The PDK used here is ASAP7 with modified .lib files: the timing, capacitance and power values were changed, while the .lef, .gds and wire RC files are unchanged. All results below are for the modified .lib, and differ from what the original PDK gives.

**src/rtl/bcd_serial_adder_pkg.sv**
```systemverilog
// Shared constants and FSM encoding for the digit-serial BCD adder.
package bcd_serial_adder_pkg;

   localparam int BCD_DIGIT_W = 4;
   localparam int BCD_MAX     = 9;
   localparam int BCD_CORR    = 6;

   typedef enum logic [1:0] {
      S_IDLE = 2'd0,
      S_BUSY = 2'd1,
      S_DONE = 2'd2
   } state_t;

endpackage

```
**src/rtl/bcd_serial_adder_digit_adder.sv**
```systemverilog
// Single-digit BCD adder with optional 9's complement of b and decimal correction.
module bcd_digit_adder
   import bcd_serial_adder_pkg::*;
(
   input  logic [BCD_DIGIT_W-1:0] a,
   input  logic [BCD_DIGIT_W-1:0] b,
   input  logic                   cin,
   input  logic                   sub,
   output logic [BCD_DIGIT_W-1:0] s,
   output logic                   cout,
   output logic                   bad
);

   logic [BCD_DIGIT_W-1:0] b_eff;
   logic [BCD_DIGIT_W:0]   raw;

   // Complement b for subtract, binary add, then apply +6 correction on decimal overflow.
   always_comb begin
      b_eff = sub ? (BCD_DIGIT_W'(BCD_MAX) - b) : b;
      raw   = {1'b0, a} + {1'b0, b_eff} + {{BCD_DIGIT_W{1'b0}}, cin};
      bad   = (a > BCD_DIGIT_W'(BCD_MAX)) || (b > BCD_DIGIT_W'(BCD_MAX));
      if (raw > (BCD_DIGIT_W + 1)'(BCD_MAX)) begin
         s    = BCD_DIGIT_W'(raw + (BCD_DIGIT_W + 1)'(BCD_CORR));
         cout = 1'b1;
      end else begin
         s    = raw[BCD_DIGIT_W-1:0];
         cout = 1'b0;
      end
   end

endmodule

```
**src/rtl/bcd_serial_adder.sv**
```systemverilog
// Digit-serial packed-BCD adder/subtractor, LS digit first, valid/ready on both sides.
//
//   state  | meaning
//   S_IDLE | waiting for operands, in_ready=1
//   S_BUSY | one digit per cycle through the shared digit adder
//   S_DONE | result held on outputs until out_ready
module bcd_serial_adder
   import bcd_serial_adder_pkg::*;
#(
   parameter int DIGITS = 4
) (
   input  logic                          clk,
   input  logic                          rst_n,
   input  logic                          in_valid,
   output logic                          in_ready,
   input  logic [BCD_DIGIT_W*DIGITS-1:0] in_x,
   input  logic [BCD_DIGIT_W*DIGITS-1:0] in_y,
   input  logic                          in_cin,
   input  logic                          in_sub,
   output logic                          out_valid,
   input  logic                          out_ready,
   output logic [BCD_DIGIT_W*DIGITS-1:0] out_sum,
   output logic                          out_cout,
   output logic                          out_err
);

   localparam int W     = BCD_DIGIT_W * DIGITS;
   localparam int IDX_W = (DIGITS > 1) ? $clog2(DIGITS) : 1;

   state_t state_q, state_nx;

   logic [W-1:0]     x_q, y_q, sum_q, sum_nx;
   logic             sub_q, carry_q, err_q, err_nx;
   logic [IDX_W-1:0] idx_q;
   logic             last_digit;

   logic [W-1:0]     out_sum_q;
   logic             out_cout_q, out_err_q;

   logic [BCD_DIGIT_W-1:0] dig_s;
   logic                   dig_cout, dig_bad;

   // Operands are shifted right each digit, so the shared adder always sees the low digit.
   bcd_digit_adder u_digit (
      .a    (x_q[BCD_DIGIT_W-1:0]),
      .b    (y_q[BCD_DIGIT_W-1:0]),
      .cin  (carry_q),
      .sub  (sub_q),
      .s    (dig_s),
      .cout (dig_cout),
      .bad  (dig_bad)
   );

   // New digit enters at the top of the sum register; after DIGITS shifts all are in place.
   always_comb begin
      sum_nx     = (sum_q >> BCD_DIGIT_W) | (W'(dig_s) << (W - BCD_DIGIT_W));
      err_nx     = err_q | dig_bad;
      last_digit = (idx_q == IDX_W'(DIGITS - 1));
   end

   // State register.
   always_ff @(posedge clk or negedge rst_n) begin
      if (!rst_n) state_q <= S_IDLE;
      else        state_q <= state_nx;
   end

   // Next-state logic.
   always_comb begin
      state_nx = state_q;
      case (state_q)
         S_IDLE:  if (in_valid)   state_nx = S_BUSY;
         S_BUSY:  if (last_digit) state_nx = S_DONE;
         S_DONE:  if (out_ready)  state_nx = S_IDLE;
         default:                 state_nx = S_IDLE;
      endcase
   end

   // Handshake outputs decode straight from the state register.
   always_comb begin
      in_ready  = (state_q == S_IDLE);
      out_valid = (state_q == S_DONE);
   end

   // Operand capture, per-digit shifting, and result latch on the final digit.
   always_ff @(posedge clk or negedge rst_n) begin
      if (!rst_n) begin
         x_q        <= '0;
         y_q        <= '0;
         sum_q      <= '0;
         sub_q      <= 1'b0;
         carry_q    <= 1'b0;
         err_q      <= 1'b0;
         idx_q      <= '0;
         out_sum_q  <= '0;
         out_cout_q <= 1'b0;
         out_err_q  <= 1'b0;
      end else begin
         case (state_q)
            S_IDLE: begin
               if (in_valid) begin
                  x_q     <= in_x;
                  y_q     <= in_y;
                  sub_q   <= in_sub;
                  carry_q <= in_cin;
                  err_q   <= 1'b0;
                  sum_q   <= '0;
                  idx_q   <= '0;
               end
            end
            S_BUSY: begin
               x_q     <= x_q >> BCD_DIGIT_W;
               y_q     <= y_q >> BCD_DIGIT_W;
               sum_q   <= sum_nx;
               carry_q <= dig_cout;
               err_q   <= err_nx;
               idx_q   <= idx_q + IDX_W'(1);
               if (last_digit) begin
                  // A bad input digit poisons the whole result.
                  out_sum_q  <= err_nx ? '0 : sum_nx;
                  out_cout_q <= err_nx ? 1'b0 : dig_cout;
                  out_err_q  <= err_nx;
               end
            end
            default: ;
         endcase
      end
   end

   assign out_sum  = out_sum_q;
   assign out_cout = out_cout_q;
   assign out_err  = out_err_q;

endmodule

```
**config.mk**
```make
export PLATFORM = asap7
export DESIGN_NAME = bcd_serial_adder
export DESIGN_NICKNAME = d
export VERILOG_FILES = /design/src/rtl/bcd_serial_adder_pkg.sv /design/src/rtl/bcd_serial_adder_digit_adder.sv /design/src/rtl/bcd_serial_adder.sv
export SDC_FILE = /design/constraint.sdc
export NUM_CORES = 1
export LEC_CHECK = 0
export ABC_AREA = 1
export ABC_CLOCK_PERIOD_IN_PS = 406
export BUFFER_PORTS_ARGS = -buffer_cell BUFx4_ASAP7_75t_R
export CORE_ASPECT_RATIO = 0.8
export CORE_UTILIZATION = 30
export CORNER = TC
export CTS_CLUSTER_DIAMETER = 10
export DETAILED_ROUTE_END_ITERATION = 8
export PLACE_DENSITY = 0.47
export SYNTH_ARGS = -nofsm -noshare
export SYNTH_HDL_FRONTEND = slang
export SYNTH_SLANG_ARGS = --single-unit
export TC_NLDM_LIB_FILES = /design/modified/asap7sc7p5t_AO_RVT_TT_nldm_211120.lib /design/modified/asap7sc7p5t_INVBUF_RVT_TT_nldm_220122.lib /design/modified/asap7sc7p5t_OA_RVT_TT_nldm_211120.lib /design/modified/asap7sc7p5t_SIMPLE_RVT_TT_nldm_211120.lib /design/modified/asap7sc7p5t_SEQ_RVT_TT_nldm_220123.lib
```
**constraint.sdc**
```tcl
# times in ps, capacitances in fF
create_clock -name clk -period 406 [get_ports clk]
set_clock_uncertainty 5 [all_clocks]
set_input_delay 40.6 -clock clk [delete_from_list [all_inputs] [get_ports clk]]
set_output_delay 40.6 -clock clk [all_outputs]
set_load 2 [all_outputs]
```
**asap7_excerpts/config.mk**
```make
# Some lines of asap7/config.mk
# A value set with ?= is a default, which the design's own settings replace.
export DONT_USE_CELLS          = *x1p*_ASAP7* *xp*_ASAP7*
export DONT_USE_CELLS          += SDF* ICG*
export IO_PLACER_H             ?= M4
export IO_PLACER_V             ?= M5
export PLACE_DENSITY ?= 0.60
export MIN_ROUTING_LAYER       ?= M2
export MIN_CLK_ROUTING_LAYER   ?= M4
export MAX_ROUTING_LAYER       ?= M7
```
**asap7_excerpts/tech.lef**
```lef
# Some lines of asap7/lef/asap7_tech_1x_201209.lef
LAYER M1
  TYPE ROUTING ;
  DIRECTION VERTICAL ;
  PITCH 0.036 ;
  WIDTH 0.018 ;
END M1
LAYER M2
  TYPE ROUTING ;
  DIRECTION HORIZONTAL ;
  WIDTH 0.018 ;
  PITCH 0.045 0.036 ;
END M2
LAYER M3
  TYPE ROUTING ;
  DIRECTION VERTICAL ;
  PITCH 0.036 ;
  WIDTH 0.018 ;
END M3
LAYER M4
  TYPE ROUTING ;
  DIRECTION HORIZONTAL ;
  PITCH 0.048 ;
  WIDTH 0.024 ;
END M4
LAYER M5
  TYPE ROUTING ;
  DIRECTION VERTICAL ;
  PITCH 0.048 ;
  WIDTH 0.024 ;
END M5
LAYER M6
  TYPE ROUTING ;
  DIRECTION HORIZONTAL ;
  PITCH 0.064 ;
  WIDTH 0.032 ;
END M6
LAYER M7
  TYPE ROUTING ;
  DIRECTION VERTICAL ;
  PITCH 0.064 ;
  WIDTH 0.032 ;
  TYPE ROUTING ;
  DIRECTION VERTICAL ;
END M7
# Some lines of asap7/lef/asap7sc7p5t_28_R_1x_220121a.lef
SITE asap7sc7p5t
  CLASS CORE ;
  SIZE 0.054 BY 0.270 ;
END asap7sc7p5t
```
**asap7_excerpts/setRC.tcl**
```tcl
# Some lines of asap7/setRC.tcl
# kohm/um and fF/um, for estimates until the routed wires are extracted.
set_layer_rc -layer M2 -resistance 4.62311E-02 -capacitance 1.84542E-01
set_layer_rc -layer M3 -resistance 3.63251E-02 -capacitance 1.53955E-01
set_layer_rc -layer M4 -resistance 2.03083E-02 -capacitance 1.89434E-01
set_layer_rc -layer M5 -resistance 1.93005E-02 -capacitance 1.71593E-01
set_layer_rc -layer M6 -resistance 1.18619E-02 -capacitance 1.76146E-01
set_layer_rc -layer M7 -resistance 1.25311E-02 -capacitance 1.47030E-01
set_wire_rc -signal -resistance 3.23151E-02 -capacitance 1.73323E-01
set_wire_rc -clock -resistance 5.13971E-02 -capacitance 1.44549E-01
```
**asap7_excerpts/modified/cells.lib**
```liberty
/* modified .lib: these are not the original PDK's values */
/* An excerpt, not the whole library; the values are the modified ones that the flow read. It holds,
   for a selection of cell families, the type with the most instances after synthesis of the first
   run. Some cells of the worst setup path after layout of the first run are included. Delay tables
   are given for some arcs of that path, cut to the rows and columns near its slews and loads. Of an
   arc's conditions, only those that set its delay on the path are kept. The other tables are
   samples, cut to their first index points. Units and nominal conditions, the same in each file,
   are given once. Other cells, attributes and tables are omitted. */
/* /design/modified/asap7sc7p5t_AO_RVT_TT_nldm_211120.lib (modified) */
library (asap7sc7p5t_AO_RVT_TT_nldm_211120) {
  delay_model : table_lookup;
  capacitive_load_unit (1,ff);
  leakage_power_unit : "1pW";
  time_unit : "1ps";
  voltage_unit : "1V";
  nom_voltage : 0.7;
  lu_table_template (delay_template_7x7_x1) {
    variable_1 : input_net_transition;
    variable_2 : total_output_net_capacitance;
  }
  power_lut_template (power_template_7x7_x1) {
    variable_1 : input_transition_time;
    variable_2 : total_output_net_capacitance;
  }
  cell (AO21x1_ASAP7_75t_R) {
    area : 0.08748;
    leakage_power () {
      value : 178.36;
    }
    pin (Y) {
      direction : output;
      function : "(A1 * A2) + (B)";
      internal_power () {
        related_pin : "B";
        when : "(!A1 * !A2)";
        rise_power (power_template_7x7_x1) {
          index_1 ("5, 10, 20");
          index_2 ("0.72, 1.44");
          values ( \
            "0.111179, 0.115639", \
            "0.106603, 0.110811", \
            "0.10212, 0.105666" \
          );
        }
      }
    }
    pin (A1) {
      direction : input;
      capacitance : 0.589387;
    }
    pin (A2) {
      direction : input;
      capacitance : 0.604221;
    }
    pin (B) {
      direction : input;
      capacitance : 0.604981;
    }
  }
  cell (AOI21x1_ASAP7_75t_R) {
    area : 0.11664;
    pin (Y) {
      direction : output;
      function : "(!A1 * !B) + (!A2 * !B)";
      timing () {
        related_pin : "B";
        timing_sense : negative_unate;
        timing_type : combinational;
        when : "(A1 * !A2)";
        cell_fall (delay_template_7x7_x1) {
          index_1 ("20, 40, 80");
          index_2 ("0.72, 1.44, 2.88");
          values ( \
            "9.41932, 11.5884, 15.0648", \
            "12.3503, 15.3982, 20.1483", \
            "16.349, 20.504, 27.0685" \
          );
        }
      }
    }
    pin (A1) {
      direction : input;
      capacitance : 1.17927;
    }
    pin (A2) {
      direction : input;
      capacitance : 1.02109;
    }
    pin (B) {
      direction : input;
      capacitance : 1.20243;
    }
  }
}
/* /design/modified/asap7sc7p5t_INVBUF_RVT_TT_nldm_220122.lib (modified) */
library (asap7sc7p5t_INVBUF_RVT_TT_nldm_211120) {
  lu_table_template (delay_template_7x7_x1) {
    variable_1 : input_net_transition;
    variable_2 : total_output_net_capacitance;
  }
  power_lut_template (power_template_7x7_x1) {
    variable_1 : input_transition_time;
    variable_2 : total_output_net_capacitance;
  }
  cell (BUFx2_ASAP7_75t_R) {
    area : 0.0729;
    leakage_power () {
      value : 261.938;
    }
    pin (Y) {
      direction : output;
      function : "A";
      timing () {
        related_pin : "A";
        timing_sense : positive_unate;
        timing_type : combinational;
        cell_rise (delay_template_7x7_x1) {
          index_1 ("5, 10, 20");
          index_2 ("1.44, 2.88, 5.76");
          values ( \
            "13.3685, 15.9859, 20.7024", \
            "14.7718, 17.3342, 22.1371", \
            "17.322, 19.9017, 24.5974" \
          );
        }
      }
    }
    pin (A) {
      direction : input;
      capacitance : 0.36331;
    }
  }
  cell (INVx1_ASAP7_75t_R) {
    area : 0.04374;
    leakage_power () {
      value : 44.5082;
    }
    pin (Y) {
      direction : output;
      function : "!A";
      timing () {
        related_pin : "A";
        timing_sense : negative_unate;
        timing_type : combinational;
        cell_fall (delay_template_7x7_x1) {
          index_1 ("20, 40, 80");
          index_2 ("0.72, 1.44");
          values ( \
            "6.77109, 8.96078", \
            "8.89023, 11.9411", \
            "11.6295, 15.891" \
          );
        }
      }
      internal_power () {
        related_pin : "A";
        rise_power (power_template_7x7_x1) {
          index_1 ("5, 10, 20");
          index_2 ("0.72, 1.44");
          values ( \
            "0.127655, 0.130995", \
            "0.122049, 0.1252", \
            "0.120083, 0.122075" \
          );
        }
      }
    }
    pin (A) {
      direction : input;
      capacitance : 0.638526;
    }
  }
}
/* /design/modified/asap7sc7p5t_OA_RVT_TT_nldm_211120.lib (modified) */
library (asap7sc7p5t_OA_RVT_TT_nldm_211120) {
  lu_table_template (delay_template_7x7_x1) {
    variable_1 : input_net_transition;
    variable_2 : total_output_net_capacitance;
  }
  cell (OAI21x1_ASAP7_75t_R) {
    area : 0.11664;
    leakage_power () {
      value : 207.326;
    }
    pin (Y) {
      direction : output;
      function : "(!A1 * !A2) + (!B)";
    }
    pin (A1) {
      direction : input;
      capacitance : 0.812052;
    }
    pin (A2) {
      direction : input;
      capacitance : 0.695323;
    }
    pin (B) {
      direction : input;
      capacitance : 0.913004;
    }
  }
  cell (OAI22x1_ASAP7_75t_R) {
    area : 0.1458;
    pin (Y) {
      direction : output;
      function : "(!A1 * !A2) + (!B1 * !B2)";
      timing () {
        related_pin : "A1";
        timing_sense : negative_unate;
        timing_type : combinational;
        when : "(!A2 * B1 * !B2)";
        cell_rise (delay_template_7x7_x1) {
          index_1 ("5, 10, 20");
          index_2 ("0.72, 1.44");
          values ( \
            "8.569, 11.0221", \
            "9.60277, 12.0631", \
            "11.4977, 14.1828" \
          );
        }
      }
    }
    pin (A1) {
      direction : input;
      capacitance : 0.781297;
    }
    pin (A2) {
      direction : input;
      capacitance : 0.881986;
    }
    pin (B1) {
      direction : input;
      capacitance : 0.714486;
    }
    pin (B2) {
      direction : input;
      capacitance : 0.818907;
    }
  }
}
/* /design/modified/asap7sc7p5t_SIMPLE_RVT_TT_nldm_211120.lib (modified) */
library (asap7sc7p5t_SIMPLE_RVT_TT_nldm_211120) {
  lu_table_template (delay_template_7x7_x1) {
    variable_1 : input_net_transition;
    variable_2 : total_output_net_capacitance;
  }
  cell (AND2x2_ASAP7_75t_R) {
    area : 0.08748;
    leakage_power () {
      value : 265.121;
    }
    pin (Y) {
      direction : output;
      function : "(A * B)";
      timing () {
        related_pin : "A";
        timing_sense : positive_unate;
        timing_type : combinational;
        cell_rise (delay_template_7x7_x1) {
          index_1 ("5, 10, 20");
          index_2 ("1.44, 2.88");
          values ( \
            "11.9692, 14.1763", \
            "12.7153, 14.9157", \
            "14.1372, 16.3339" \
          );
        }
      }
    }
    pin (A) {
      direction : input;
      capacitance : 0.386661;
    }
    pin (B) {
      direction : input;
      capacitance : 0.421058;
    }
  }
  cell (FAx1_ASAP7_75t_R) {
    area : 0.20412;
    leakage_power () {
      value : 250.383;
    }
    pin (CON) {
      direction : output;
      function : "(!A * !B) + (!A * !CI) + (!B * !CI)";
    }
    pin (SN) {
      direction : output;
      function : "(A * B * !CI) + (A * !B * CI) + (!A * B * CI) + (!A * !B * !CI)";
    }
    pin (A) {
      direction : input;
      capacitance : 1.27887;
    }
    pin (B) {
      direction : input;
      capacitance : 1.3977;
    }
    pin (CI) {
      direction : input;
      capacitance : 1.04612;
    }
  }
  cell (MAJx2_ASAP7_75t_R) {
    area : 0.13122;
    pin (Y) {
      direction : output;
      function : "(A * B) + (A * C) + (B * C)";
      timing () {
        related_pin : "C";
        timing_sense : positive_unate;
        timing_type : combinational;
        when : "(!A * B)";
        cell_fall (delay_template_7x7_x1) {
          index_1 ("5, 10");
          index_2 ("1.44, 2.88");
          values ( \
            "17.3457, 19.6186", \
            "18.3855, 20.6612" \
          );
        }
      }
    }
    pin (A) {
      direction : input;
      capacitance : 0.418333;
    }
    pin (B) {
      direction : input;
      capacitance : 0.789397;
    }
    pin (C) {
      direction : input;
      capacitance : 0.671307;
    }
  }
  cell (NAND2x1_ASAP7_75t_R) {
    area : 0.08748;
    leakage_power () {
      value : 133.204;
    }
    pin (Y) {
      direction : output;
      function : "(!A) + (!B)";
      timing () {
        related_pin : "A";
        timing_sense : negative_unate;
        timing_type : combinational;
        cell_fall (delay_template_7x7_x1) {
          index_1 ("5, 10");
          index_2 ("1.44, 2.88, 5.76");
          values ( \
            "9.68146, 13.8671, 22.1929", \
            "11.05, 15.2591, 23.5873" \
          );
        }
      }
    }
    pin (A) {
      direction : input;
      capacitance : 0.742637;
    }
    pin (B) {
      direction : input;
      capacitance : 0.742748;
    }
  }
  cell (NOR2x1_ASAP7_75t_R) {
    area : 0.08748;
    leakage_power () {
      value : 126.377;
    }
    pin (Y) {
      direction : output;
      function : "(!A * !B)";
      timing () {
        related_pin : "A";
        timing_sense : negative_unate;
        timing_type : combinational;
        cell_rise (delay_template_7x7_x1) {
          index_1 ("5, 10, 20");
          index_2 ("0.72, 1.44");
          values ( \
            "10.0658, 13.1087", \
            "11.6966, 14.7635", \
            "14.2857, 17.6984" \
          );
        }
      }
    }
    pin (A) {
      direction : input;
      capacitance : 0.75102;
    }
    pin (B) {
      direction : input;
      capacitance : 0.762885;
    }
  }
  cell (OR2x2_ASAP7_75t_R) {
    area : 0.08748;
    leakage_power () {
      value : 177.219;
    }
    pin (Y) {
      direction : output;
      function : "(A) + (B)";
      timing () {
        related_pin : "A";
        timing_sense : positive_unate;
        timing_type : combinational;
        cell_rise (delay_template_7x7_x1) {
          index_1 ("5, 10, 20");
          index_2 ("1.44, 2.88, 5.76");
          values ( \
            "16.8211, 19.8883, 25.3751", \
            "18.425, 21.5067, 26.996", \
            "21.4864, 24.5283, 30.0154" \
          );
        }
      }
    }
    pin (A) {
      direction : input;
      capacitance : 0.491515;
    }
    pin (B) {
      direction : input;
      capacitance : 0.505141;
    }
  }
  cell (TIEHIx1_ASAP7_75t_R) {
    area : 0.04374;
    leakage_power () {
      value : 1.06974;
    }
    pin (H) {
      direction : output;
      function : "1";
    }
  }
  cell (XNOR2x2_ASAP7_75t_R) {
    area : 0.16038;
    pin (Y) {
      direction : output;
      function : "(A * B) + (!A * !B)";
      timing () {
        related_pin : "B";
        timing_sense : negative_unate;
        timing_type : combinational;
        when : "!A";
        cell_fall (delay_template_7x7_x1) {
          index_1 ("20, 40, 80");
          index_2 ("1.44, 2.88");
          values ( \
            "25.2372, 27.6428", \
            "27.8268, 30.2292", \
            "31.5421, 33.9272" \
          );
        }
      }
    }
    pin (A) {
      direction : input;
      capacitance : 0.729491;
    }
    pin (B) {
      direction : input;
      capacitance : 0.705261;
    }
  }
  cell (XOR2x1_ASAP7_75t_R) {
    area : 0.17496;
    leakage_power () {
      value : 440.935;
    }
    pin (Y) {
      direction : output;
      function : "(A * !B) + (!A * B)";
    }
    pin (A) {
      direction : input;
      capacitance : 1.13925;
    }
    pin (B) {
      direction : input;
      capacitance : 1.14194;
    }
  }
}
/* /design/modified/asap7sc7p5t_SEQ_RVT_TT_nldm_220123.lib (modified) */
library (asap7sc7p5t_SEQ_RVT_TT_nldm_220123) {
  lu_table_template (delay_template_7x7) {
    variable_1 : input_net_transition;
    variable_2 : total_output_net_capacitance;
  }
  power_lut_template (passive_power_template_7x1) {
    variable_1 : input_transition_time;
  }
  cell (DFFASRHQNx1_ASAP7_75t_R) {
    area : 0.37908;
    leakage_power () {
      value : 375.122;
    }
    pin (QN) {
      direction : output;
      function : "IQN";
      timing () {
        related_pin : "CLK";
        timing_sense : non_unate;
        timing_type : rising_edge;
        cell_rise (delay_template_7x7) {
          index_1 ("5, 10, 20");
          index_2 ("1.44, 2.88, 5.76");
          values ( \
            "44.0486, 50.7012, 61.7048", \
            "45.3926, 52.0497, 63.054", \
            "48.0233, 54.6732, 65.6737" \
          );
        }
      }
    }
    pin (CLK) {
      direction : input;
      capacitance : 0.435125;
      internal_power () {
        when : "(!D * !RESETN * !SETN * !QN)";
        rise_power (passive_power_template_7x1) {
          index_1 ("5, 10");
          values ( \
            "0.18157, 0.179593" \
          );
        }
      }
    }
    pin (D) {
      direction : input;
      capacitance : 0.527978;
    }
    pin (RESETN) {
      direction : input;
      capacitance : 0.695403;
    }
    pin (SETN) {
      direction : input;
      capacitance : 1.01468;
    }
    ff (IQN,IQNN) {
      clear : "!SETN";
      clocked_on : "CLK";
      next_state : "!D";
      preset : "!RESETN";
    }
  }
}
```
# results with the modified .lib
==> Word-level counts from Yosys, hierarchy flattened <==
Index checks and enable logic that the tools add are counted.
{ "classes": {"n_addsub": 5, "mul": 0, "div": 0, "order_cmp": 3, "n_eq_ne": 6, "shift": 0, "n_mux": 21, "n_bitwise": 2, "reduce_logical": 7} }
{ "op_table": {"columns": ["op", "count"], "rows": [
  ["$pmux W16 S2", 3],
  ["$mux W16", 4],
  ["$or A12 B16 Y16", 1],
  ["$gt A4 B4 Y1 const B", 2],
  ["$mux W2", 4],
  ["$mux W4", 2],
  ["$pmux W2 S3", 1],
  ["$reduce_and A2 Y1", 3],
  ["$add A4 B4 Y5", 1],
  ["$add A5 B1 Y5", 1],
  ["$gt A5 B4 Y1 const B", 1],
  ["$add A4 B3 Y4 const B", 1],
  ["$eq A2 B2 Y1 const B", 2],
  ["$mux W1", 4],
  ["$ne A2 B2 Y1 const B", 2],
  ["$pmux W1 S2", 2],
  ["$pmux W2 S2", 1],
  ["$sub A4 B4 Y4 const A", 1],
  ["$reduce_and A3 Y1", 1],
  ["$add A2 B1 Y2 const B", 1],
  ["$eq A2 B1 Y1 const B", 1],
  ["$logic_not A2 Y1", 1],
  ["$ne A2 B1 Y1 const B", 1],
  ["$reduce_bool A2 Y1", 1],
  ["other kinds (2)", 2]
]} }
{ "word_totals": {"ff_bits": 73, "latch_bits": 0, "ram_bits": 0, "rom_bits": 0, "in_bits": 38, "output_inout_bits": 20, "elab_cells": 55, "mem_count": 0} }

==> Logic depth before layout (Yosys ltp) <==
Gate-level depths: netlist of the first run.
{ "depth": {"depth_word": 8, "depth_mapped": 11, "ltp_nobuf": 11} }

==> Cells and area by module <==
Synthesis of the first run repeated with hierarchy kept, for this count alone.
{ "unflattened": {"hier_cells": 452, "hier_area_um2": 59.924} }
{ "by_module_without_submodules": {"columns": ["mod", "n_inst", "cells_each", "area_per_inst_um2", "seq_area_each_um2"], "rows": [
  ["bcd_serial_adder", 1, 410, 55.477, 26.157],
  ["bcd_digit_adder", 1, 42, 4.447, 0.000]
]} }

==> Worst setup path after synthesis of the first run <==
No wires, ideal clock.
{ "synth_timing": {"kind": "flip-flop to flip-flop", "start": "register sub_q", "end": "register out_sum_q[14], in the netlist out_sum[14]", "setup_ps": 16.1, "t_arrival_ps": 233.4, "t_required_ps": 384.9, "setup_slack_ps": 151.5, "stages_incl_launch_ff": 12, "path_buffers": 0, "synth_period_minus_slack_ps": 254.5, "path_cell_list": "DFFASRHQNx1 XNOR2x2 FAx1 INVx1 MAJx2 MAJx2 FAx1 INVx1 AOI21x1 OAI21x1 NAND2x1 OAI21x1"} }
{ "synth_via": {"elab_chain_len": 7, "word_cells_on_any_way": 8, "classes_between": "add/sub (3); order compare (1); mux (3); bitwise (1)"} }
{ "synth_lines": {"columns": ["item", "line_no", "text"], "rows": [
  ["start, declared", "bcd_serial_adder.sv:33", "logic sub_q, carry_q, err_q, err_nx;"],
  ["start signal, assigned", "bcd_serial_adder.sv:103", "sub_q <= in_sub;"],
  ["$mux W4 (*)", "bcd_serial_adder_digit_adder.sv:19", "b_eff = sub ? (BCD_DIGIT_W'(BCD_MAX) - b) : b;"],
  ["$add A4 B4 Y5 (*)", "bcd_serial_adder_digit_adder.sv:20", "raw = {1'b0, a} + {1'b0, b_eff} + {{BCD_DIGIT_W{1'b0}}, cin};"],
  ["$add A5 B1 Y5 (*)", "bcd_serial_adder_digit_adder.sv:20", null],
  ["$add A4 B3 Y4 / $gt A5 B4 Y1 (equally long branches)", "bcd_serial_adder_digit_adder.sv:23, bcd_serial_adder_digit_adder.sv:22", null],
  ["$mux W4 (*)", "bcd_serial_adder_digit_adder.sv:22", "if (raw > (BCD_DIGIT_W + 1)'(BCD_MAX)) begin"],
  ["$or A12 B16 Y16 (*)", "bcd_serial_adder.sv:56", "sum_nx = (sum_q >> BCD_DIGIT_W) | (W'(dig_s) << (W - BCD_DIGIT_W));"],
  ["$mux W16 (*)", "bcd_serial_adder.sv:119", "out_sum_q <= err_nx ? '0 : sum_nx;"],
  ["end signal, assigned", "bcd_serial_adder.sv:119", null],
  ["end, declared", "bcd_serial_adder.sv:37", "logic [W-1:0] out_sum_q;"]
]} }
Every way passes the cells marked *; elsewhere a longest branch is shown, timed or not.
A chain may end at the register's enable or synchronous reset.

==> Worst setup path after layout of the first run <==
{ "layout_timing": {"start": "register sub_q", "end": "register sum_q[15]"} }
{ "layout_via": {"elab_chain_len": 7, "word_cells_on_any_way": 8, "classes_between": "add/sub (3); order compare (1); mux (3); bitwise (1)"} }
{ "layout_lines": {"columns": ["item", "line_no", "text"], "rows": [
  ["$mux W4 (*)", "bcd_serial_adder_digit_adder.sv:19", null],
  ["$add A4 B4 Y5 (*)", "bcd_serial_adder_digit_adder.sv:20", null],
  ["$add A5 B1 Y5 (*)", "bcd_serial_adder_digit_adder.sv:20", null],
  ["$add A4 B3 Y4 / $gt A5 B4 Y1 (equally long branches)", "bcd_serial_adder_digit_adder.sv:23, bcd_serial_adder_digit_adder.sv:22", null],
  ["$mux W4 (*)", "bcd_serial_adder_digit_adder.sv:22", null],
  ["$or A12 B16 Y16 (*)", "bcd_serial_adder.sv:56", null],
  ["$pmux W16 S2 (*)", "bcd_serial_adder.sv:98", "case (state_q)"],
  ["end signal, assigned", "bcd_serial_adder.sv:113", "sum_q <= sum_nx;"],
  ["end, declared", "bcd_serial_adder.sv:32", "logic [W-1:0] x_q, y_q, sum_q, sum_nx;"]
]} }
Marks and branches as above.

==> The excerpt's cells in the synthesized netlist of the first run <==
{ "synth_cells_by_type": {"columns": ["cell_type", "count", "total_area_um2"], "rows": [
  ["DFFASRHQNx1", 69, 26.157],
  ["INVx1", 59, 2.581],
  ["AO21x1", 31, 2.712],
  ["NOR2x1", 27, 2.362],
  ["AND2x2", 18, 1.575],
  ["AOI21x1", 17, 1.983],
  ["NAND2x1", 16, 1.400],
  ["BUFx2", 15, 1.094],
  ["OAI21x1", 10, 1.166],
  ["FAx1", 3, 0.612],
  ["XOR2x1", 3, 0.525],
  ["OAI22x1", 3, 0.437],
  ["MAJx2", 2, 0.262],
  ["OR2x2", 2, 0.175],
  ["XNOR2x2", 1, 0.160],
  ["TIEHIx1", 1, 0.044],
  ["types not in the excerpt (17)", 67, 8.034],
  ["all cells", 344, 51.278]
]} }

==> Slew, load and delay along the final worst setup path of the first run <==
With extracted wires. A load is pins plus wire; the timer also models wire resistance, so a delay can differ from the table's value at that load.
{ "layout_path_start": {"kind": "flip-flop to flip-flop", "launch_clk_at_ps": 46.7} }
{ "layout_path_arcs": {"columns": ["cell_type", "pins", "edges", "input_wire_delay_ps", "in_slew_ps", "fanout", "output_load_fF", "cell_delay_ps"], "rows": [
  ["DFFASRHQNx1", "CLK->QN", "rise->rise", 0.0, 18.7, 4, 3.75, 57.5],
  ["XNOR2x2", "B->Y", "rise->fall", 0.2, 37.2, 1, 1.58, 27.7],
  ["FAx1", "B->CON", "fall->rise", 0.1, 8.3, 2, 1.96, 20.1],
  ["INVx1", "A->Y", "rise->fall", 0.2, 35.0, 1, 0.53, 7.6],
  ["MAJx2", "A->Y", "fall->fall", 0.0, 7.9, 1, 0.74, 16.0],
  ["MAJx2", "C->Y", "fall->fall", 0.1, 6.4, 1, 1.09, 17.1],
  ["FAx1", "CI->CON", "fall->rise", 0.1, 7.0, 3, 2.66, 22.1],
  ["FAx1", "CON->SN", "rise->fall", 0.0, 42.3, 2, 1.68, 15.9],
  ["INVx1", "A->Y", "fall->rise", 0.1, 34.5, 3, 3.25, 18.5],
  ["AOI21x1", "B->Y", "rise->fall", 0.2, 24.1, 2, 1.46, 12.4],
  ["INVx1", "A->Y", "fall->rise", 0.1, 26.9, 1, 0.79, 9.0],
  ["NAND2x1", "A->Y", "rise->fall", 0.1, 9.7, 2, 2.19, 13.1],
  ["OAI22x1", "A1->Y", "fall->rise", 0.2, 18.3, 1, 0.68, 11.0]
]} }
{ "layout_path_end": {"t_arrival_ps": 296.0, "t_required_ps": 430.3, "setup_slack_ps": 134.3} }

# results with the modified .lib
==> parameters.txt, run 1 <==
Parameter                              Value

Outcome
  Outcome    finished, final reports clean

Run
  Max_cap viols    0

Clocking
  Cts bufs inserted    9
  Clock network latency to the later pin of the worst-skew pair    47 ps
  H-Tree Depth    3
  Resized cells post-CTS    0
  CTS max path bufs    2
  Number of clock sinks    69
  Number of buffers inserted by post-CTS setup repair    0
  Clock Root Buffer    BUFx4_ASAP7_75t_R
  # hold bufs at CTS    0
  Clock Pin Slew Worst Setup and Hold Paths    19 ps
  Clock tree from TritonCTS    done

Route
  Wire length after detailed routing    977 um
  Routed wire length per instance    1.79 um
  Avg Vias per Cell    5.92
  Drt pass-1 iters    3
  Post-route DRC violation count    0
  Violation count after the first detailed-route iteration    55
  Via total after detailed routing    3,238
  Final ANT Viol Nets    0

Place
  Detailed Place HPWL    675 um
  Buffers added on ports    57
  Count of placed standard cells including taps    531
  Global placement routability congestion    0.526

Yosys
  Asr flop ratio synth    1.00
  Synth Instances    344
  Synthesized-area fraction occupied by ao, oa, aoi and oai cells    0.221
  Synthesized cell area    51.3 sq um
  Warnings, synthesis    1
  Simple-gate share of the synthesized area    0.129
  Adder and majority gate portion of the synthesized area    0.0171
  Unique masters post-synth    33
  Sequential cell area fraction in the yosys report    0.510
  Library cell with the largest summed area after synthesis    DFFASRHQNx1_ASAP7_75t_R
  Post-synthesis share of cell area spent on xor and xnor gates    0.0262
  Yosys reg bits    69
  Area share of the leading cell type in the synthesized netlist    0.510
  Dominant combinational cell family by area after synthesis    compound AO/OA/AOI/OAI gates
  Syn_area_per_cell    0.149 sq um
  Top area cells in the synthesized netlist    DFFASRHQNx1_ASAP7_75t_R, AO21x1_ASAP7_75t_R, INVx1_ASAP7_75t_R
  Predominant post-synthesis flop cell    DFFASRHQNx1_ASAP7_75t_R

Pwr
  Power Total    1.08 mW
  Clock share of power    0.120
  PwrDens    17,400 nW/um^2
  Leak Pwr    61.2 nW
  Worst IR Drop VDD    4680 uV
  Relative contribution of combinational cells to total power    0.631
  P_sw    493 uW
  Part of the power in registers    0.249
  Switching share of total power    0.456
  Int Power    589 uW

Timing
  Relative slew margins    0.517
  Number of slew-limit violations in the final report    0
  Unrepaired setup endpoints after global routing    false
  Final Hold Slack    9.14 ps
  Endpoints failing setup    0
  Post-Route Setup TNS    0 ps
  Final period util    0.669
  Fmax    3.68 GHz
  Slew of the pin with the lowest slew margin    155 ps
  Shortest period the worst path allows    272 ps
  Final hold violation count    0

Worst setup path
  CP Data Required Time    430 ps
  R2R cell count    11
  Sequence of cells on the critical path    XNOR2x2 > FAx1 > INVx1 > MAJx2 > MAJx2 > FAx1 > INVx1 > AOI21x1 > INVx1 > NAND2x1 > OAI22x1
  Reg-to-Reg Start    sub_q
  Reg-to-reg slack, setup    134 ps
  Most repeated library cell on the critical path    INVx1_ASAP7_75t_R
  Crit-path max cell delay    58 ps
  Slowest CP cell    DFFASRHQNx1_ASAP7_75t_R
  Kind of end point of the critical path    register
  Critical path data arrival time    296 ps
  Critical path type    reg -> reg
  Startpoint type of the worst setup path    register
  Crit Reg-Reg Endpoint    sum_q[15]
  Crit-path max FO    4

Layout
  Number of nets in the layout    497
  Share of cells above drive strength 1    0.271
  Post-layout util    0.367
  Layout overhead on the synthesized area    21.1%
  Number of standard cells in the layout, taps in and fillers out    547
  Number of fillers in the final layout    845
  Antenna cell count    0

Floorplan
  Placeable core region    169 sq um
  Number of top-level pins    58
  Die Y-Extent    13.7 um
  Number of rows in the core area    43
  Initial core utilization    0.303
  Width of the die    16.6 um
  Die outline area    228 sq um

Global route
  Global-route wire length before repair    1560 um
  Total Routing Usage GR    0.0540
  Maximum number of pins on one net before global-route repair    70
  Gr ovfl total    0
  Number of global-route vias before repair    3,173

Worst hold path
  Worst Hold Class    in -> async
-- cells in the final DEF, fill, tap and decap left out, drive strengths merged --
cell type / netlist / routed
AO21: 31 / 31
AOI21: 17 / 17
OAI21: 10 / 10
AOI211: 1 / 1
DFFASRHQN: 69 / 69
OA21: 9 / 9
OR2: 2 / 2
AND3: 4 / 4
TIEHI: 1 / 69
AO22: 13 / 13
NAND2: 17 / 17
INV: 62 / 69
AND2: 21 / 21
OAI22: 3 / 3
XNOR2: 2 / 2
XOR2: 6 / 6
BUF: 25 / 67
NOR2: 28 / 28
AO32: 17 / 17
AOI22: 1 / 1
FA: 3 / 3
MAJ: 2 / 2
-- worst max-delay path: cells and delay by family, from the launching register on --
family                     cells  cell delay [ps]
and+or+nand+nor                1               13
adders and majority gates      4               91
buffers and inverters          3               35
xor gates and xnor gates       1               28
AOI/OAI and AO/OA              2               23
DFF                            1               58
-- sequential cells by signal, summed over array words and instances, names as in the netlist --
name and flops:
out_sum 16, state_q 2, err_q 1, idx_q 2
out_cout 1, carry_q 1, out_err 1, y_q 16
x_q 16, sum_q 12, sub_q 1
-- worst max-delay path by stage --
stage	start	to	slack [ps]
floorplan	sub_q	out_sum[14]	151
global placement	sub_q	carry_q	138
detailed placement	sub_q	carry_q	131
CTS	sub_q	carry_q	132
global route	sub_q	sum_q[14]	121
finish	sub_q	sum_q[15]	134
-- power groups by stage --
stage / registers, mW / clock network (mW) / logic [mW]
after floorplan: 0.261 / 0 / 0.638
after global placement: 0.274 / 0 / 0.685
after detailed placement: 0.274 / 0 / 0.691
after CTS: 0.271 / 0.133 / 0.692
after global routing: 0.276 / 0.139 / 0.727
final: 0.270 / 0.130 / 0.683
-- layout make-up --
cell class,count,area [sq um],area share
Sequential cell,69,26.2,0.421
Inverter,62,2.78,0.0449
Clock buffer,9,0.919,0.0148
Clock inverter,7,0.583,0.00939
Tap cell,86,2.51,0.0404
Tie cell,69,3.02,0.0486
Multi-Input combinational cell,187,20.1,0.325
Timing Repair Buffer,58,5.96,0.0961
-- per-stage QoR --
stage / cell area (sq um) / setup slack [ps]
floorplan: 54.3 / 151
global placement: 60.6 / 138
detailed placement: 60.6 / 131
CTS: 62.1 / 132
global route: 62.1 / 121
finish: 62.1 / 134
-- synth_stat cells, types with 4 or more instances --
master / n
BUFx3_ASAP7_75t_R: 6
OAI21x1_ASAP7_75t_R: 10
AND3x1_ASAP7_75t_R: 4
AND2x2_ASAP7_75t_R: 18
INVx1_ASAP7_75t_R: 59
NAND2x1_ASAP7_75t_R: 16
AO32x1_ASAP7_75t_R: 17
AO22x2_ASAP7_75t_R: 8
AOI21x1_ASAP7_75t_R: 17
AO22x1_ASAP7_75t_R: 5
AO21x1_ASAP7_75t_R: 31
OA21x2_ASAP7_75t_R: 9
NOR2x1_ASAP7_75t_R: 27
BUFx2_ASAP7_75t_R: 15
DFFASRHQNx1_ASAP7_75t_R: 69
-- cells by family (layout without fill, tap and decap cells) --
group | after synthesis | after routing
DFF | 69 | 69
other | 1 | 69
AOI/OAI and AO/OA | 102 | 102
and+or+nand+nor | 72 | 72
adders and majority gates | 5 | 5
buffers and inverters | 87 | 136
xor gates and xnor gates | 8 | 8
-- routing by layer --
metal | part of all wire | wire, um | global-route usage | up-vias
M4 | 0.081 | 79 | 0.0284 | 34
M6 | 0 | 0 | 0 | 0
M7 | 0 | 0 | 0 | -
M1 | - | - | - | 1250
M2 | 0.42 | 406 | 0.119 | 1835
M5 | 0.035 | 34 | 0.0190 | 0
M3 | 0.47 | 456 | 0.100 | 119
(Power assumes the default switching activity.)
==> run 2: changes to the inputs <==
ABC_AREA = 0   (was 1)
ABC_CLOCK_PERIOD_IN_PS = 235   (was 406)
PLACE_DENSITY = 0.49   (was 0.47)
clock period = 235 ps   (was 406 ps; I/O delays follow)
# results with the modified .lib
==> parameters.txt, run 2 <==
Parameter                              Value

Outcome
  Outcome    finished, violations left
  Failing checks    setup timing

Timing
  Post-Route Setup TNS    -570 ps
  Shortest period the worst path allows    317 ps
  Post-route setup slack    -81.9 ps
  Number of slew-limit violations in the final report    0
  Final period util    1.35
  Slew of the pin with the lowest slew margin    153 ps
  Endpoints failing setup    8
  Final hold violation count    0
  Fmax    3.16 GHz
  Unrepaired setup endpoints after global routing    true
  Relative slew margins    0.522

Floorplan
  Die Y-Extent    13.6 um
  Placeable core region    164 sq um
  Number of top-level pins    58
  Initial core utilization    0.308
  Die outline area    224 sq um
  Number of rows in the core area    42
  Width of the die    16.5 um

Layout
  Number of fillers in the final layout    821
  Number of nets in the layout    496
  Antenna cell count    0
  Share of cells above drive strength 1    0.339
  Most frequent cells in the layout    DFFASRHQNx1_ASAP7_75t_R, TIEHIx1_ASAP7_75t_R, BUFx4_ASAP7_75t_R, INVx1_ASAP7_75t_R, NAND2x1_ASAP7_75t_R
  Layout overhead on the synthesized area    30.3%

Worst setup path
  Most repeated library cell on the critical path    FAx1_ASAP7_75t_R
  Critical path data arrival time    344 ps
  Critical path type    reg -> reg
  Reg-to-reg slack, setup    -82 ps
  Slowest CP cell    DFFASRHQNx1_ASAP7_75t_R
  R2R cell count    11
  Crit-path max FO    4
  CP Data Required Time    262 ps
  Crit-path max cell delay    49 ps
  Startpoint type of the worst setup path    register
  Crit Reg-Reg Endpoint    out_sum[14]
  Kind of end point of the critical path    register
  Reg-to-Reg Start    sub_q
  Sequence of cells on the critical path    XNOR2x2 > FAx1 > NAND2x1 > MAJx2 > AO32x1 > AO21x1 > FAx1 > OA21x2 > OR3x1 > OA211x2 > OAI22x1

Clocking
  Clock network latency to the later pin of the worst-skew pair    47 ps
  H-Tree Depth    3
  Number of clock sinks    69
  Cts bufs inserted    9
  Clock tree from TritonCTS    done
  CTS max path bufs    2
  Clock Pin Slew Worst Setup and Hold Paths    18 ps
  Clock Root Buffer    BUFx4_ASAP7_75t_R

Route
  Routed wire length per instance    1.87 um
  Via total after detailed routing    3,412
  Wire length after detailed routing    1020 um
  Final ANT Viol Nets    0
  Avg Vias per Cell    6.27
  Post-route DRC violation count    0
  Drt pass-1 iters    3
  Violation count after the first detailed-route iteration    86

Yosys
  Synth top cells by count    DFFASRHQNx1_ASAP7_75t_R, INVx1_ASAP7_75t_R, NAND2x1_ASAP7_75t_R
  Library cell with the largest summed area after synthesis    DFFASRHQNx1_ASAP7_75t_R
  Yosys reg bits    69
  Predominant post-synthesis flop cell    DFFASRHQNx1_ASAP7_75t_R
  Most used standard cell by instance count after synthesis    DFFASRHQNx1_ASAP7_75t_R
  Warnings, synthesis    1
  Synth Instances    309
  Sequential cell area fraction in the yosys report    0.520
  Top area cells in the synthesized netlist    DFFASRHQNx1_ASAP7_75t_R, OAI22x1_ASAP7_75t_R, OA211x2_ASAP7_75t_R
  Syn_area_per_cell    0.163 sq um
  Asr flop ratio synth    1.00
  Unique masters post-synth    32
  Synthesized cell area    50.3 sq um
  Area share of the leading cell type in the synthesized netlist    0.520

Global route
  Number of global-route vias before repair    3,391
  Maximum number of pins on one net before global-route repair    70
  Total Routing Usage GR    0.0601
  Global-route wire length before repair    1680 um
  Gr ovfl total    0

Place
  Detailed Place HPWL    714 um
  Global placement routability congestion    0.517
  Buffers added on ports    57
  Worst slack after detailed placement    -85.2 ps

Run
  Max_cap viols    0

Pwr
  Worst IR Drop VDD    8130 uV
  Leak Pwr    69.8 nW
  PwrDens    32,000 nW/um^2

Worst hold path
  Count of cells along the worst hold path    2
  Worst Hold Class    in -> reg
  Hold path startpoint    in_valid
  Worst hold path endpoint    x_q[15]
[run 2: cell types whose count changed in the layout (fill, tap and decap cells not counted), sizes merged, moves of 17 or more]
cell	previous run	this run
NOR2	28	5
INV	69	45
OA211	0	25
BUF	67	105
AND2	21	4
OAI22	3	28
AO21	31	11
[run 2: power by group]
| part | switching, mW | internal (mW) |
|---|---|---|
| logic | 0.625 | 0.764 |
| clock network | 0.125 | 0.107 |
| registers | 0.114 | 0.361 |
[run 2: worst max-delay path by stage]
stage	slack, ps	endpoint	cells past startpoint	start
after CTS	-83	out_sum[14]	11	y_q[0]
final	-82	out_sum[14]	11	sub_q
after floorplan	-110	sum_q[14]	12	sub_q
after global routing	-92	out_sum[14]	11	y_q[0]
after detailed placement	-85	out_sum[14]	11	y_q[0]
after global placement	-82	out_sum[14]	11	y_q[0]
[run 2: what timing repair did]
| item | in CTS | in global routing |
|---|---|---|
| cloned | 0 | 0 |
| hold buffers | 11 | 0 |
| setup buffers | 1 | 0 |
| endpoints found under the hold margin | 36 | 0 |
| pin swaps | 7 | 3 |
| endpoints found under the setup margin | 8 | 8 |
| resized for setup | 2 | 0 |
[run 2: cell type report]
| cell class | instances | area [sq um] | share of cell area |
|---|---|---|---|
| tie cells | 69 | 3.02 | 0.0460 |
| clock inverters | 6 | 0.452 | 0.00689 |
| multi-input cells | 172 | 20.0 | 0.306 |
| clock buffers | 10 | 1.12 | 0.0171 |
| flip-flops and latches | 69 | 26.2 | 0.399 |
| repair buffers | 95 | 10.6 | 0.161 |
| inverters | 39 | 1.76 | 0.0269 |
| well taps | 84 | 2.45 | 0.0374 |
[run 2: stage by stage]
| step | area [sq um] | util | power, mW | std cells | hold slack, ps |
|---|---|---|---|---|---|
| after CTS | 65.6 | 0.401 | 2.12 | 544 | 2.67 |
| after floorplan | 53.3 | - | 1.46 | 377 | 1.99 |
| after detailed placement | 63.0 | 0.385 | 1.83 | 516 | 37.5 |
| after global routing | 65.6 | 0.401 | 2.21 | 544 | 0.506 |
| final | 65.6 | 0.401 | 2.10 | 544 | 4.81 |
| after global placement | 63.0 | 0.385 | 1.82 | 516 | 37.6 |
[run 2: metal layers]
metal	GRT usage	vias to the layer above	wire length, um
M7	0	-	0
M6	0	0	0
M5	0.0196	0	39
M4	0.0259	39	68
M3	0.108	119	465
M2	0.144	1970	445
M1	-	1284	-
[run 2: kinds of logic (layout without fill, tap and decap cells)]
family | Yosys count | in the layout | synth area share
AO/OA/AOI/OAI | 109 | 109 | 0.269
flip-flops | 69 | 69 | 0.520
buffers and inverters | 67 | 150 | 0.0808
AND/OR/NAND/NOR | 54 | 54 | 0.0991
XOR/XNOR | 5 | 5 | 0.0159
adder cells (fa/ha/maj) | 4 | 4 | 0.0148
other | 1 | 69 | 0.000869
[run 2: worst max-delay path, delay by kind of cell, from the launching register on]
kind,cells,cell delay [ps]
AND/OR/NAND/NOR,2,35
flip-flops,1,49
XOR/XNOR,1,26
adder cells (fa/ha/maj),3,74
AO/OA/AOI/OAI,5,114
